==> src/rtl/pipe_pkg.sv <==
// Shared types and constants for the 5-stage pipeline controller.
package pipe_pkg;

    typedef enum logic [1:0] {
        ST_IDLE   = 2'b00,
        ST_RUN    = 2'b01,
        ST_DRAIN  = 2'b10,
        ST_HALTED = 2'b11
    } pipe_state_t;

    localparam logic [1:0] FWD_RF    = 2'b00;
    localparam logic [1:0] FWD_EXMEM = 2'b01;
    localparam logic [1:0] FWD_MEMWB = 2'b10;

    // Bit positions in stage_valid
    localparam int STG_IFID  = 0;
    localparam int STG_IDEX  = 1;
    localparam int STG_EXMEM = 2;
    localparam int STG_MEMWB = 3;

endpackage

==> src/rtl/hazard_fwd_unit.sv <==
// Combinational register-compare logic: load-use and RAW stall detection plus
// EX-stage forwarding selects.
module hazard_fwd_unit
    import pipe_pkg::*;
#(
    parameter int REG_ADDR_W = 3,
    parameter bit FWD_EN     = 1'b1
) (
    input  logic                  id_valid,
    input  logic                  ex_valid,
    input  logic                  mem_valid,
    input  logic                  wb_valid,
    input  logic [REG_ADDR_W-1:0] id_src_a,
    input  logic [REG_ADDR_W-1:0] id_src_b,
    input  logic                  id_use_a,
    input  logic                  id_use_b,
    input  logic [REG_ADDR_W-1:0] ex_src_a,
    input  logic [REG_ADDR_W-1:0] ex_src_b,
    input  logic [REG_ADDR_W-1:0] ex_dst,
    input  logic                  ex_wr,
    input  logic                  ex_mem_rd,
    input  logic [REG_ADDR_W-1:0] mem_dst,
    input  logic                  mem_wr,
    input  logic [REG_ADDR_W-1:0] wb_dst,
    input  logic                  wb_wr,
    output logic                  load_use,
    output logic                  raw_stall,
    output logic [1:0]            fwd_a,
    output logic [1:0]            fwd_b
);

    logic ex_live, mem_live, wb_live;
    logic id_hit_ex, id_hit_mem;

    // A producer only counts when its stage holds a real instruction that writes.
    assign ex_live  = ex_valid  & ex_wr;
    assign mem_live = mem_valid & mem_wr;
    assign wb_live  = wb_valid  & wb_wr;

    assign id_hit_ex  = (id_use_a & (id_src_a == ex_dst))  | (id_use_b & (id_src_b == ex_dst));
    assign id_hit_mem = (id_use_a & (id_src_a == mem_dst)) | (id_use_b & (id_src_b == mem_dst));

    assign load_use  = id_valid & ex_live & ex_mem_rd & id_hit_ex;
    // Write-through regfile: a MEM/WB producer is never a hazard.
    assign raw_stall = !FWD_EN & id_valid & ((ex_live & id_hit_ex) | (mem_live & id_hit_mem));

    always_comb begin
        fwd_a = FWD_RF;
        fwd_b = FWD_RF;
        if (FWD_EN) begin
            if (mem_live && (ex_src_a == mem_dst))     fwd_a = FWD_EXMEM;
            else if (wb_live && (ex_src_a == wb_dst))  fwd_a = FWD_MEMWB;
            if (mem_live && (ex_src_b == mem_dst))     fwd_b = FWD_EXMEM;
            else if (wb_live && (ex_src_b == wb_dst))  fwd_b = FWD_MEMWB;
        end
    end

endmodule

==> src/rtl/pipe_hazard_ctrl.sv <==
// Pipeline controller: run/drain/halt FSM, per-register enables and flushes,
// stage valid tracking and saturating performance counters.
module pipe_hazard_ctrl
    import pipe_pkg::*;
#(
    parameter int REG_ADDR_W = 3,
    parameter int CNT_W      = 32,
    parameter bit FWD_EN     = 1'b1
) (
    input  logic                  clk,
    input  logic                  rst,
    input  logic                  start,
    input  logic                  halt_req,
    input  logic [REG_ADDR_W-1:0] id_src_a,
    input  logic [REG_ADDR_W-1:0] id_src_b,
    input  logic                  id_use_a,
    input  logic                  id_use_b,
    input  logic [REG_ADDR_W-1:0] ex_src_a,
    input  logic [REG_ADDR_W-1:0] ex_src_b,
    input  logic [REG_ADDR_W-1:0] ex_dst,
    input  logic                  ex_wr,
    input  logic                  ex_mem_rd,
    input  logic [REG_ADDR_W-1:0] mem_dst,
    input  logic                  mem_wr,
    input  logic [REG_ADDR_W-1:0] wb_dst,
    input  logic                  wb_wr,
    input  logic                  branch_taken,
    input  logic                  mem_busy,
    output logic                  pc_en,
    output logic                  ifid_en,
    output logic                  idex_en,
    output logic                  exmem_en,
    output logic                  memwb_en,
    output logic                  ifid_flush,
    output logic                  idex_flush,
    output logic [1:0]            fwd_a,
    output logic [1:0]            fwd_b,
    output logic [3:0]            stage_valid,
    output logic [1:0]            state,
    output logic [CNT_W-1:0]      cycle_cnt,
    output logic [CNT_W-1:0]      stall_cnt,
    output logic [CNT_W-1:0]      retire_cnt
);

    localparam logic [CNT_W-1:0] CNT_ONE = {{(CNT_W-1){1'b0}}, 1'b1};

    pipe_state_t st, st_nxt;
    logic [3:0]  vld;
    logic        load_use, raw_stall;
    logic        active, halt_go, br_go, drain_ctl, stall_go;

    hazard_fwd_unit #(.REG_ADDR_W(REG_ADDR_W), .FWD_EN(FWD_EN)) u_hzd (
        .id_valid (vld[STG_IFID]),
        .ex_valid (vld[STG_IDEX]),
        .mem_valid(vld[STG_EXMEM]),
        .wb_valid (vld[STG_MEMWB]),
        .id_src_a (id_src_a),
        .id_src_b (id_src_b),
        .id_use_a (id_use_a),
        .id_use_b (id_use_b),
        .ex_src_a (ex_src_a),
        .ex_src_b (ex_src_b),
        .ex_dst   (ex_dst),
        .ex_wr    (ex_wr),
        .ex_mem_rd(ex_mem_rd),
        .mem_dst  (mem_dst),
        .mem_wr   (mem_wr),
        .wb_dst   (wb_dst),
        .wb_wr    (wb_wr),
        .load_use (load_use),
        .raw_stall(raw_stall),
        .fwd_a    (fwd_a),
        .fwd_b    (fwd_b)
    );

    // Accepting HLT already applies drain controls, so the HLT in IF/ID turns
    // into a bubble and the held PC points past it.
    assign active    = (st == ST_RUN) || (st == ST_DRAIN);
    assign halt_go   = (st == ST_RUN) && halt_req && !branch_taken;
    assign br_go     = (st == ST_RUN) && !mem_busy && branch_taken;
    assign drain_ctl = !mem_busy && ((st == ST_DRAIN) || halt_go);
    assign stall_go  = (st == ST_RUN) && !mem_busy && !branch_taken && !halt_go
                       && (load_use || raw_stall);

    always_ff @(posedge clk or posedge rst) begin
        if (rst) st <= ST_IDLE;
        else     st <= st_nxt;
    end

    always_comb begin
        st_nxt     = st;
        pc_en      = 1'b0;
        ifid_en    = 1'b0;
        idex_en    = 1'b0;
        exmem_en   = 1'b0;
        memwb_en   = 1'b0;
        ifid_flush = 1'b0;
        idex_flush = 1'b0;

        case (st)
            ST_IDLE, ST_HALTED: if (start) st_nxt = ST_RUN;
            ST_RUN:             if (halt_go) st_nxt = ST_DRAIN;
            ST_DRAIN:           if (vld[3:1] == 3'b000 && !mem_busy) st_nxt = ST_HALTED;
            default:            st_nxt = ST_IDLE;
        endcase

        if (active && !mem_busy) begin
            {ifid_en, idex_en, exmem_en, memwb_en} = 4'b1111;
            if (br_go) begin
                pc_en      = 1'b1;
                ifid_flush = 1'b1;
                idex_flush = 1'b1;
            end else if (drain_ctl) begin
                ifid_flush = 1'b1;
                idex_flush = 1'b1;
            end else if (stall_go) begin
                ifid_en    = 1'b0;
                idex_flush = 1'b1;
            end else begin
                pc_en = 1'b1;
            end
        end
    end

    always_ff @(posedge clk or posedge rst) begin
        if (rst) begin
            vld <= 4'b0000;
        end else if (active && !mem_busy) begin
            vld[STG_MEMWB] <= vld[STG_EXMEM];
            vld[STG_EXMEM] <= vld[STG_IDEX];
            vld[STG_IDEX]  <= (br_go || stall_go || drain_ctl) ? 1'b0 : vld[STG_IFID];
            vld[STG_IFID]  <= (br_go || drain_ctl) ? 1'b0 : (stall_go ? vld[STG_IFID] : 1'b1);
        end
    end

    // Counters stick at all-ones rather than wrapping.
    always_ff @(posedge clk or posedge rst) begin
        if (rst) begin
            cycle_cnt  <= '0;
            stall_cnt  <= '0;
            retire_cnt <= '0;
        end else begin
            if (active && !(&cycle_cnt))
                cycle_cnt <= cycle_cnt + CNT_ONE;
            if (active && (mem_busy || stall_go) && !(&stall_cnt))
                stall_cnt <= stall_cnt + CNT_ONE;
            if (vld[STG_MEMWB] && !mem_busy && !(&retire_cnt))
                retire_cnt <= retire_cnt + CNT_ONE;
        end
    end

    assign stage_valid = vld;
    assign state       = st;

endmodule

==> config.mk <==
export PLATFORM = ihp-sg13g2
export DESIGN_NAME = pipe_hazard_ctrl
export DESIGN_NICKNAME = d
export VERILOG_FILES = /design/src/rtl/pipe_pkg.sv /design/src/rtl/hazard_fwd_unit.sv /design/src/rtl/pipe_hazard_ctrl.sv
export SDC_FILE = /design/constraint.sdc
export NUM_CORES = 1
export LEC_CHECK = 0
export ABC_CLOCK_PERIOD_IN_PS = 3410
export BUFFER_PORTS_ARGS = -buffer_cell sg13g2_buf_2
export CAP_MARGIN = 20
export CORE_UTILIZATION = 35
export CTS_CLUSTER_DIAMETER = 30
export DETAILED_ROUTE_END_ITERATION = 10
export GPL_TIMING_DRIVEN = 1
export PLACE_DENSITY = 0.66
export SYNTH_ARGS = -nofsm -noshare
export SYNTH_HDL_FRONTEND = slang
export SYNTH_HIERARCHICAL = 1
export SYNTH_SLANG_ARGS = --single-unit
==> constraint.sdc <==
create_clock -name clk -period 3.41 [get_ports clk]
set_input_delay 0.341 -clock clk [delete_from_list [all_inputs] [get_ports clk]]
set_output_delay 0.341 -clock clk [all_outputs]
set_load 0.02 [all_outputs]
==> out/qor.csv, run 1 <==
stage,metric,value,unit
setup_path,crit-reg2reg-launch,stage_valid[1],
synth,yosysTopAreaCellShare,51.5,%
clock_network,htree_levels,4,
setup_path,cp_max_fo,8,
setup_path,startpoint_type,register,
layout,area_growth,21.1,%
floorplanning,dieArea,0.0406,mm2
sta,tns,0,ns
synth,synth_compound_area_share,3.63,%
floorplanning,fp-row-count,43,
min_path,whs_path_depth,3,
synth,avgSynthCellArea,18.0,um2
clock_network,cts_setup_buffers,0,
drt,dr.pass1.iters,4,
clock_network,path_clk_slew,0.03,ns
synth,synth_seq_area_share,51.5,%
power_and_ir_drop,power,0.00352,W
outcome,violations,max-fanout violations,
synth,synth_most_common_cell,dfrbpq_1,
power_and_ir_drop,p_int,0.00272,W
clock_network,hold_buffers,0,
sta,slew_viol_final,0,
layout,diodes,0,
setup_path,crit_slowest_cell,nor2_1,
drt,num_vias,4440,
power_and_ir_drop,p_per_area,300,mW/mm2
synth,yosys.area_share.simple,25.7,%
flow_run,maxCapViolCount,0,
clock_network,cts_tree,built,
global_route,gr-total-overflow,0,
power_and_ir_drop,leakage,1020,nW
clock_network,cts_resized,0,
layout,final_cell_area,0.0118,mm2
drt,post_drt_via_cell_ratio,6.25,
power_and_ir_drop,peakVddDrop,2.62,mV
sta,finalClockSkew,0.0204,ns
synth,synthFlopType,dfrbpq_1,
sta,drv_fanout,1,
sta,hold_viol_final,0,
sta,finalSetupViolCount,0,
synth,ys_ff_latch,102,
layout,final_core_util,43.6,%
outcome,status,"finished, violations left",
clock_network,clock-sinks,102,
setup_path,worstSetupPathType,reg -> out,
floorplanning,io_pins,146,
min_path,hold_class,in -> reg,
drt,drt_wl_total,20.3,mm
floorplanning,start_util,36.0,%
synth,synth_area,0.00971,mm2
setup_path,slowest_delay,0.30,ns
sta,slew_headroom,83.1,%
setup_path,regToRegSetupSlack,1.72,ns
power_and_ir_drop,p_clk_share,30.5,%
clock_network,clock_latency,0.31,ns
power_and_ir_drop,seqPwrFrac,54.4,%
synth,syn_nets,571,
synth,synth_area_leaders,"dfrbpq_1 (51%), xnor2_1 (9.9%), nand4_1 (4.5%)",
sta,fmax,551,MHz
synth,synth_comb_area_leader,simple AND/OR/NAND/NOR gates,
clock_network,cts.path.max_buffers,2,
power_and_ir_drop,combPwrFrac,15.1,%
setup_path,regToRegEndpoint,stall_cnt[29],
global_route,grt_pass1_vias,4505,
placed_design,gp_congestion,0.581,
synth,synth.mux.area_fraction,2.24,%
global_route,grt_pass1_wl,31.6,mm
clock_network,cts_buffers,17,
sta,worstMarginPinSlew,0.424,ns
synth,synth_xor_area_share,13.0,%
global_route,antenna_found_initial,0,
placed_design,portBuffers,145,
sta,finalCritPeriodShare,53.2,%
floorplanning,die_w,202,um
drt,drt_iter0_markers,287,
setup_path,reg2reg_depth,8,
setup_path,required,3.07,ns
setup_path,worstPathArrival,1.47,ns
sta,rsz0062_at_grt,no,
placed_design,dpl_cell_area,0.0110,mm2
synth,synthTopCellsByCount,"dfrbpq_1 (102), xnor2_1 (66), nand3_1 (42)",
drt,drc_errors,0,
drt,antenna_left,0,
floorplanning,die_y,202,um
synth,synth_top_area_cell,dfrbpq_1,
setup_path,worstPathCellList,xnor2_1 -> nor2_1 -> nand2_1 -> inv_1 -> buf_2,
min_path,holdPathEnd,state[0],
clock_network,cts_root_buf,buf_8,
layout,drive_gt1_share,24.6,%
layout,nets,735,
sta,hold_slack,0.275,ns
synth,syn-instance-count,538,
power_and_ir_drop,switchingPower,0.000804,W
sta,final.min_clock_period,1.81,ns
placed_design,hpwl,16.1,mm
global_route,grt_max_degree,17,
global_route,track_usage,6.83,%
floorplanning,nWellTaps,0,
min_path,worstHoldStart,branch_taken,
synth,ys_types,34,
synth,yosys_warnings,4,
drt,wl_per_cell,28.6,um
floorplanning,core-area,0.0270,mm2
setup_path,end_kind,primary output,
power_and_ir_drop,switching_share,22.8,%
==> kinds of logic (layout without fill, tap and decap cells) <==
group	count (synthesis)	in the layout
AND/OR/NAND/NOR	251	251
flip-flops	102	102
XOR/XNOR	87	87
buffers and inverters	48	220
AO/OA/AOI/OAI	37	37
multiplexers	12	12
other	1	1
==> worst max-delay path by stage <==
stage | start | to | slack (ns) | cells past startpoint
after floorplan | rst | cycle_cnt[0] | 1.11 | 1
after global placement | ex_dst[2] | stall_cnt[27] | 1.52 | 10
after detailed placement | ex_dst[1] | stall_cnt[29] | 1.46 | 10
after CTS | state[1] | ifid_en | 1.55 | 5
after global routing | state[1] | ifid_en | 1.40 | 5
final | state[1] | ifid_en | 1.60 | 5
==> placed cells by master, fill, tap and decap left out, types with 10 or more instances in the layout <==
master	n
xnor2_1	66
mux2_1	12
or4_1	10
xor2_1	21
and4_1	10
nand2_1	39
inv_1	35
and2_1	13
nand3_1	42
buf_16	16
a21oi_1	20
nor2_1	28
dfrbpq_1	102
o21ai_1	13
nor3_1	12
buf_2	145
nor4_1	12
nand4_1	40
buf_1	23
==> layer usage <==
layer	vias up	track usage [%]	wire, um
Metal1	2285	-	-
Metal5	-	0	0
Metal4	0	0.0331	294
Metal3	76	10.6	9050
Metal2	2079	17.4	10900
==> worst max-delay path: cells and delay by family, from the launching register on <==
kind | cells | cell delay (ns)
AND/OR/NAND/NOR | 2 | 0.47
XOR/XNOR | 1 | 0.27
flip-flops | 1 | 0.27
buffers and inverters | 2 | 0.15
==> sequential cells by signal, indices dropped and copies added (netlist names) <==
register and count:
cycle_cnt 32, state 2, stall_cnt 32, stage_valid 4, retire_cnt 32
==> through the flow <==
stage,cells,setup WS (ns)
5_1_grt,710,1.40
4_1_cts,710,1.55
3_3_place_gp,683,1.52
6_report,710,1.60
2_1_floorplan,538,1.11
3_5_place_dp,683,1.46
==> area by class of cell <==
cell class              instances  area [um2]
clock buffers                  17         749
multi-input cells             387        4330
inverters                      25         136
clock inverters                10        54.4
flip-flops and latches        102        5000
repair buffers                168        1480
fillers                      1606       15200
tie cells                       1        7.26
==> power by group through the flow <==
stage          sequential (W)  combinational [W]  clock, W
6_report              0.00192           0.000532   0.00107
5_1_grt               0.00194           0.000585   0.00114
4_1_cts               0.00192           0.000540   0.00110
3_5_place_dp          0.00193           0.000539         0
3_3_place_gp          0.00192           0.000531         0
2_1_floorplan         0.00197           0.000287         0
Note: power is estimated with default switching activity, not from simulation.
==> run 2, diff against run 1 <==
Settings changed: ABC_CLOCK_PERIOD_IN_PS 3410 to 1800.
Clock period 3.41 ns to 1.8 ns, I/O delays scaled along.
==> run 2 against run 1 <==
  * The run still ends with max-fanout violations unresolved
  * Sequential power increased by 89%
  * Combinational power increased by 95%
  * Final cell count increased by 1.5%
  * First-iteration DRC count decreased by 18%
  * Largest cell class unchanged
  * Highest routed layer unchanged
==> out/qor.csv, run 2 (synthesis gave the netlist of run 1 again) <==
stage,metric,value,unit
sta,drv_fanout,1,
drt,dr.pass1.iters,4,
floorplanning,dieArea,0.0406,mm2
min_path,hold_class,in -> reg,
clock_network,clock_latency,0.32,ns
setup_path,worstSetupPathType,reg -> reg,
layout,drive_gt1_share,25.0,%
power_and_ir_drop,p_clk_share,30.4,%
global_route,grt_max_degree,17,
power_and_ir_drop,peakVddDrop,13.1,mV
sta,finalSetupViolCount,0,
sta,worstMarginPinSlew,0.393,ns
placed_design,gp_congestion,0.574,
sta,finalCritPeriodShare,86.2,%
clock_network,cts_tree,built,
sta,fmax,644,MHz
power_and_ir_drop,p_int,0.00517,W
layout,final_core_util,44.0,%
sta,finalClockSkew,0.0279,ns
layout,largestRegisters,"cycle_cnt x32, retire_cnt x32, stall_cnt x32",
global_route,grt_pass1_vias,4644,
layout,area_growth,22.3,%
layout,diodes,0,
layout,multi_input_area,0.00433,mm2
layout,nets,746,
setup_path,required,1.96,ns
layout,layout_common_cells,"buf_2 (147), dfrbpq_1 (102), xnor2_1 (66), nand3_1 (42), nand4_1 (40)",
global_route,grt_pass1_wl,31.6,mm
layout,nFillCells,1594,
drt,post_drt_via_cell_ratio,6.13,
power_and_ir_drop,switching_share,22.8,%
setup_path,worstPathArrival,1.71,ns
drt,num_vias,4423,
power_and_ir_drop,p_per_area,564,mW/mm2
placed_design,portBuffers,145,
sta,slew_viol_final,0,
setup_path,startpoint_type,register,
outcome,status,"finished, violations left",
setup_path,cp_max_fo,8,
drt,wl_metal3,8.88,mm
power_and_ir_drop,leakage,1020,nW
flow_run,maxCapViolCount,0,
drt,drt_iter0_markers,234,
layout,mostFrequentLayoutCell,buf_2,
setup_path,end_kind,register,
sta,tns,0,ns
drt,drt_wl_total,20.3,mm
sta,hold_viol_final,0,
floorplanning,io_pins,146,
layout,register_area,0.00500,mm2
drt,metal4_length,453,um
floorplanning,die_w,202,um
clock_network,cts.path.max_buffers,2,
clock_network,clock-sinks,102,
clock_network,htree_levels,4,
power_and_ir_drop,combPwrFrac,15.6,%
sta,final.min_clock_period,1.55,ns
global_route,track_usage,6.84,%
global_route,antenna_found_initial,0,
floorplanning,core-area,0.0270,mm2
floorplanning,nWellTaps,0,
outcome,violations,max-fanout violations,
clock_network,hold_buffers,0,
placed_design,hpwl,16.1,mm
power_and_ir_drop,switchingPower,0.00152,W
floorplanning,die_y,202,um
drt,top_layer_used,Metal4,
clock_network,cts_root_buf,buf_8,
clock_network,cts_setup_buffers,0,
clock_network,cts_resized,0,
drt,wl_per_cell,28.1,um
floorplanning,start_util,36.0,%
floorplanning,fp-row-count,43,
drt,wl_metal2,11.0,mm
drt,drc_errors,0,
power_and_ir_drop,seqPwrFrac,54.0,%
sta,rsz0062_at_grt,no,
sta,slew_headroom,84.3,%
clock_network,cts_buffers,17,
clock_network,path_clk_slew,0.03,ns
drt,antenna_left,0,
global_route,gr-total-overflow,0,
[run 2: cell type report]
class | count | area share (%)
repair buffers | 179 | 13.5
clock inverters | 10 | 0.458
clock buffers | 17 | 6.31
inverters | 25 | 1.16
flip-flops and latches | 102 | 42.1
tie cells | 1 | 0.0611
multi-input cells | 387 | 36.5
[run 2: worst paths after layout]
path | startpoint | end | slack [ns] | cells past startpoint
hold / removal | branch_taken | state[0] | 0.11 | 3
setup / recovery | cycle_cnt[15] | cycle_cnt[1] | 0.25 | 6
max in group asynchronous | rst | retire_cnt[14] | 1.09 | 5
hold reg to reg | stall_cnt[14] | stall_cnt[14] | 0.30 | 1
min in group asynchronous | rst | stall_cnt[15] | 0.16 | 2
setup reg to reg | cycle_cnt[15] | cycle_cnt[1] | 0.25 | 6
[run 2: critical path, cell delays in order, from the launching register on]
cell	delay (ns)
dfrbpq_1	0.23
nand4_1	0.24
nor3_1	0.27
nand4_1	0.27
buf_1	0.20
nand3_1	0.10
xnor2_1	0.10
[run 2: power groups by stage]
stage / combinational (W) / sequential, W / clock (W)
2_1_floorplan: 0.000544 / 0.00373 / 0
3_5_place_dp: 0.00106 / 0.00365 / 0
6_report: 0.00104 / 0.00362 / 0.00204
4_1_cts: 0.00106 / 0.00362 / 0.00207
3_3_place_gp: 0.00104 / 0.00364 / 0
5_1_grt: 0.00115 / 0.00366 / 0.00218
[run 2: per-layer routing]
metal,GRT usage [%],vias up
Metal4,0.132,0
Metal1,-,2310
Metal3,10.5,70
Metal5,0,-
Metal2,17.4,2043
[run 2: stage by stage]
stage	cell area (um2)	cells	total power [W]	hold WS (ns)	setup slack [ns]
3_3_place_gp	11100	694	0.00468	0.278	0.176
5_1_grt	11900	721	0.00699	0.0808	0.0905
6_report	11900	721	0.00670	0.115	0.248
2_1_floorplan	9710	538	0.00427	0.304	0.383
4_1_cts	11900	721	0.00675	0.0881	0.206
3_5_place_dp	11100	694	0.00470	0.291	0.0992
==> run 3, diff against run 2 <==
Settings changed: SYNTH_HIERARCHICAL 1 to unset.
==> run 3 against run 2 <==
  * Final area decreased by 3.4%
  * Final cell count decreased by 2.6%
  * Die area decreased by 3.7%
  * Flip-flop and latch count unchanged
  * Wire length decreased by 3.7%
  * Largest cell class unchanged
  * Count of clock-buffer cells in the layout unchanged
  * Worst hold slack improved by 0.022 ns
  * Sequential share of layout area increased by 1.5 points
  * Combinational power decreased by 8%
  * First-iteration DRC count increased by 6.0%
  * Utilization increased by 0.53 points
  * The flow still finishes with violations (max-fanout violations)
  * Largest power group unchanged
==> out/qor.csv, run 3 <==
stage,metric,value,unit
layout,finalNonFillerCells,702,
floorplanning,io_pins,146,
setup_path,crit_buf_inv,2,
clock_network,cts.path.max_buffers,2,
layout,nets,727,
drt,num_vias,4199,
drt,antenna_left,0,
synth,ys_types,31,
power_and_ir_drop,combPwrFrac,14.7,%
power_and_ir_drop,p_clk_share,31.0,%
synth,synth.mux.area_fraction,0.978,%
floorplanning,core-area,0.0258,mm2
placed_design,portBuffers,145,
floorplanning,fp-row-count,42,
sta,final.min_clock_period,1.72,ns
sta,slew_viol_final,0,
power_and_ir_drop,switchingPower,0.00143,W
sta,finalClockSkew,0.0142,ns
layout,mostFrequentLayoutCell,buf_2,
floorplanning,nWellTaps,0,
global_route,grt_pass1_vias,4324,
sta,fmax,583,MHz
clock_network,htree_levels,4,
drt,metal4_length,355,um
synth,synth_top_area_cell,dfrbpq_1,
global_route,antenna_found_initial,0,
drt,drc_errors,0,
setup_path,required,1.98,ns
synth,synth_most_common_cell,dfrbpq_1,
synth,syn_nets,546,
sta,rsz0062_at_grt,no,
synth,synth_compound_area_share,2.60,%
flow_run,maxCapViolCount,0,
synth,avgSynthCellArea,18.1,um2
drt,drt_iter0_markers,248,
placed_design,post-place-cells,672,
clock_network,cts_buffers,17,
sta,finalSetupViolCount,0,
drt,dr.pass1.iters,5,
synth,synth_area,0.00928,mm2
clock_network,cts_root_buf,buf_8,
synth,synthFlopType,dfrbpq_1,
global_route,track_usage,6.81,%
setup_path,worstSetupPathType,reg -> reg,
synth,synth_seq_area_share,53.9,%
sta,finalCritPeriodShare,95.3,%
setup_path,worstPathCellList,nand2b_1 -> or4_1 -> nand2_1 -> nand4_1 -> buf_1 -> buf_1 -> nor3_1 -> xnor2_1,
drt,drt_wl_total,19.5,mm
synth,yosys.area_share.simple,23.3,%
synth,yosysTopAreaCellShare,53.9,%
sta,hold_viol_final,0,
sta,hold_slack,0.137,ns
power_and_ir_drop,switching_share,21.9,%
global_route,gr-total-overflow,0,
synth,syn-instance-count,513,
power_and_ir_drop,p_per_area,568,mW/mm2
placed_design,gp_congestion,0.564,
floorplanning,die_w,198,um
layout,largestRegisters,"cycle_cnt x32, retire_cnt x32, stall_cnt x32",
setup_path,end_kind,register,
power_and_ir_drop,leakage,957,nW
clock_network,cts_resized,0,
setup_path,crit-reg2reg-launch,state[0],
setup_path,startpoint_type,register,
setup_path,critical_path.top_delay_family,simple AND/OR/NAND/NOR gates,
layout,diodes,0,
clock_network,cts_tree,built,
outcome,status,"finished, violations left",
drt,wl_metal2,11.2,mm
floorplanning,dieArea,0.0391,mm2
synth,synth_area_leaders,"dfrbpq_1 (54%), xnor2_1 (8.9%), xor2_1 (5.9%)",
outcome,violations,max-fanout violations,
global_route,grt_pass1_wl,30.2,mm
min_path,worstHoldStart,start,
synth,synth_comb_area_leader,simple AND/OR/NAND/NOR gates,
synth,yosys_warnings,1,
setup_path,crit_slowest_cell,nand4_1,
synth,synth_xor_area_share,14.9,%
drt,post_drt_via_cell_ratio,5.98,
sta,worstMarginPinSlew,0.387,ns
layout,drive_gt1_share,24.4,%
layout,nFillCells,1547,
min_path,hold_class,in -> reg,
power_and_ir_drop,power,0.00651,W
global_route,grt_max_degree,17,
placed_design,post-place-ws,0.0817,ns
sta,layout_setup_ws,0.0843,ns
setup_path,worstPathArrival,1.89,ns
drt,wl_per_cell,27.8,um
power_and_ir_drop,p_int,0.00508,W
setup_path,cp_common_cell,buf_1,
synth,ys_ff_latch,102,
sta,drv_fanout,1,
floorplanning,die_y,198,um
clock_network,clock-sinks,102,
setup_path,worstSetupStartpoint,state[0],
power_and_ir_drop,seqPwrFrac,54.3,%
floorplanning,start_util,36.0,%
layout,layout_common_cells,"buf_2 (148), dfrbpq_1 (102), xnor2_1 (57), nand2_1 (43), inv_1 (40)",
synth,synthTopCellsByCount,"dfrbpq_1 (102), xnor2_1 (57), nand2_1 (43)",
setup_path,slowest_delay,0.31,ns
clock_network,clock_latency,0.31,ns
clock_network,path_clk_slew,0.03,ns
setup_path,cp_max_fo,8,
sta,slew_headroom,84.6,%
placed_design,hpwl,15.7,mm
power_and_ir_drop,peakVddDrop,4.06,mV
layout,area_growth,23.6,%
sta,tns,0,ns
drt,wl_metal3,7.97,mm
==> run 3: changes by cell type after synthesis, sizes merged, moves of 8 or more <==
cell   change
xor2      +17
a21oi     -11
nor3      +11
xnor2      -9
nand3      -8
or4        -8
==> run 3: cell families after synthesis <==
| group | after synthesis |
|---|---|
| mux | 5 |
| compound gates | 26 |
| simple gates | 229 |
| xor+xnor | 95 |
| flops | 102 |
| buf+inv | 56 |
==> run 3: per-layer routing <==
metal / global-route usage [%] / vias up / part of all wire, %
Metal1: - / 2200 / -
Metal2: 18.2 / 1929 / 57
Metal3: 9.89 / 70 / 41
Metal4: 0.113 / 0 / 1.8
Metal5: 0 / - / 0
==> run 3: worst paths after layout <==
path / end / slack [ns] / cells past startpoint
worst max-delay path: stall_cnt[9] / 0.08 / 8
worst min-delay path: state[0] / 0.14 / 3
worst max register to register: stall_cnt[9] / 0.08 / 8
worst min register to register: stall_cnt[20] / 0.29 / 1
max in group asynchronous: retire_cnt[10] / 1.07 / 4
min in group asynchronous: retire_cnt[9] / 0.17 / 2
==> run 3: layout make-up <==
class | instances | area [um2] | area share (%)
clock buffers | 17 | 749 | 6.53
flip-flops and latches | 102 | 5000 | 43.6
multi-input cells | 355 | 3870 | 33.8
repair buffers | 187 | 1630 | 14.2
clock inverters | 10 | 54.4 | 0.475
inverters | 31 | 171 | 1.49
==> run 3: stage by stage <==
| stage | instance area, um2 | util [%] |
|---|---|---|
| 2_1_floorplan | 9280 | - |
| 3_3_place_gp | 10600 | 41.3 |
| 3_5_place_dp | 10600 | 41.3 |
| 4_1_cts | 11400 | 44.4 |
| 5_1_grt | 11500 | 44.5 |
| 6_report | 11500 | 44.5 |
==> run 3: repair_timing <==
item	4_1_cts	5_1_grt
endpoints found under the setup margin	0	7
hold buffers	0	0
setup buffers	0	3
==> run 3: worst reg2reg max path, delay by kind of cell (launching register included) <==
kind / cells / stage delay, ns
and+or+nand+nor: 5 / 0.90
DFF: 1 / 0.26
xor gates and xnor gates: 1 / 0.12
buffers and inverters: 2 / 0.33
==> run 3: power by group through the flow <==
stage	registers, W	clock network [W]	logic (W)
2_1_floorplan	0.00364	0	0.000524
6_report	0.00354	0.00202	0.000957
3_5_place_dp	0.00357	0	0.000972
3_3_place_gp	0.00356	0	0.000957
4_1_cts	0.00354	0.00206	0.000975
5_1_grt	0.00357	0.00215	0.00106
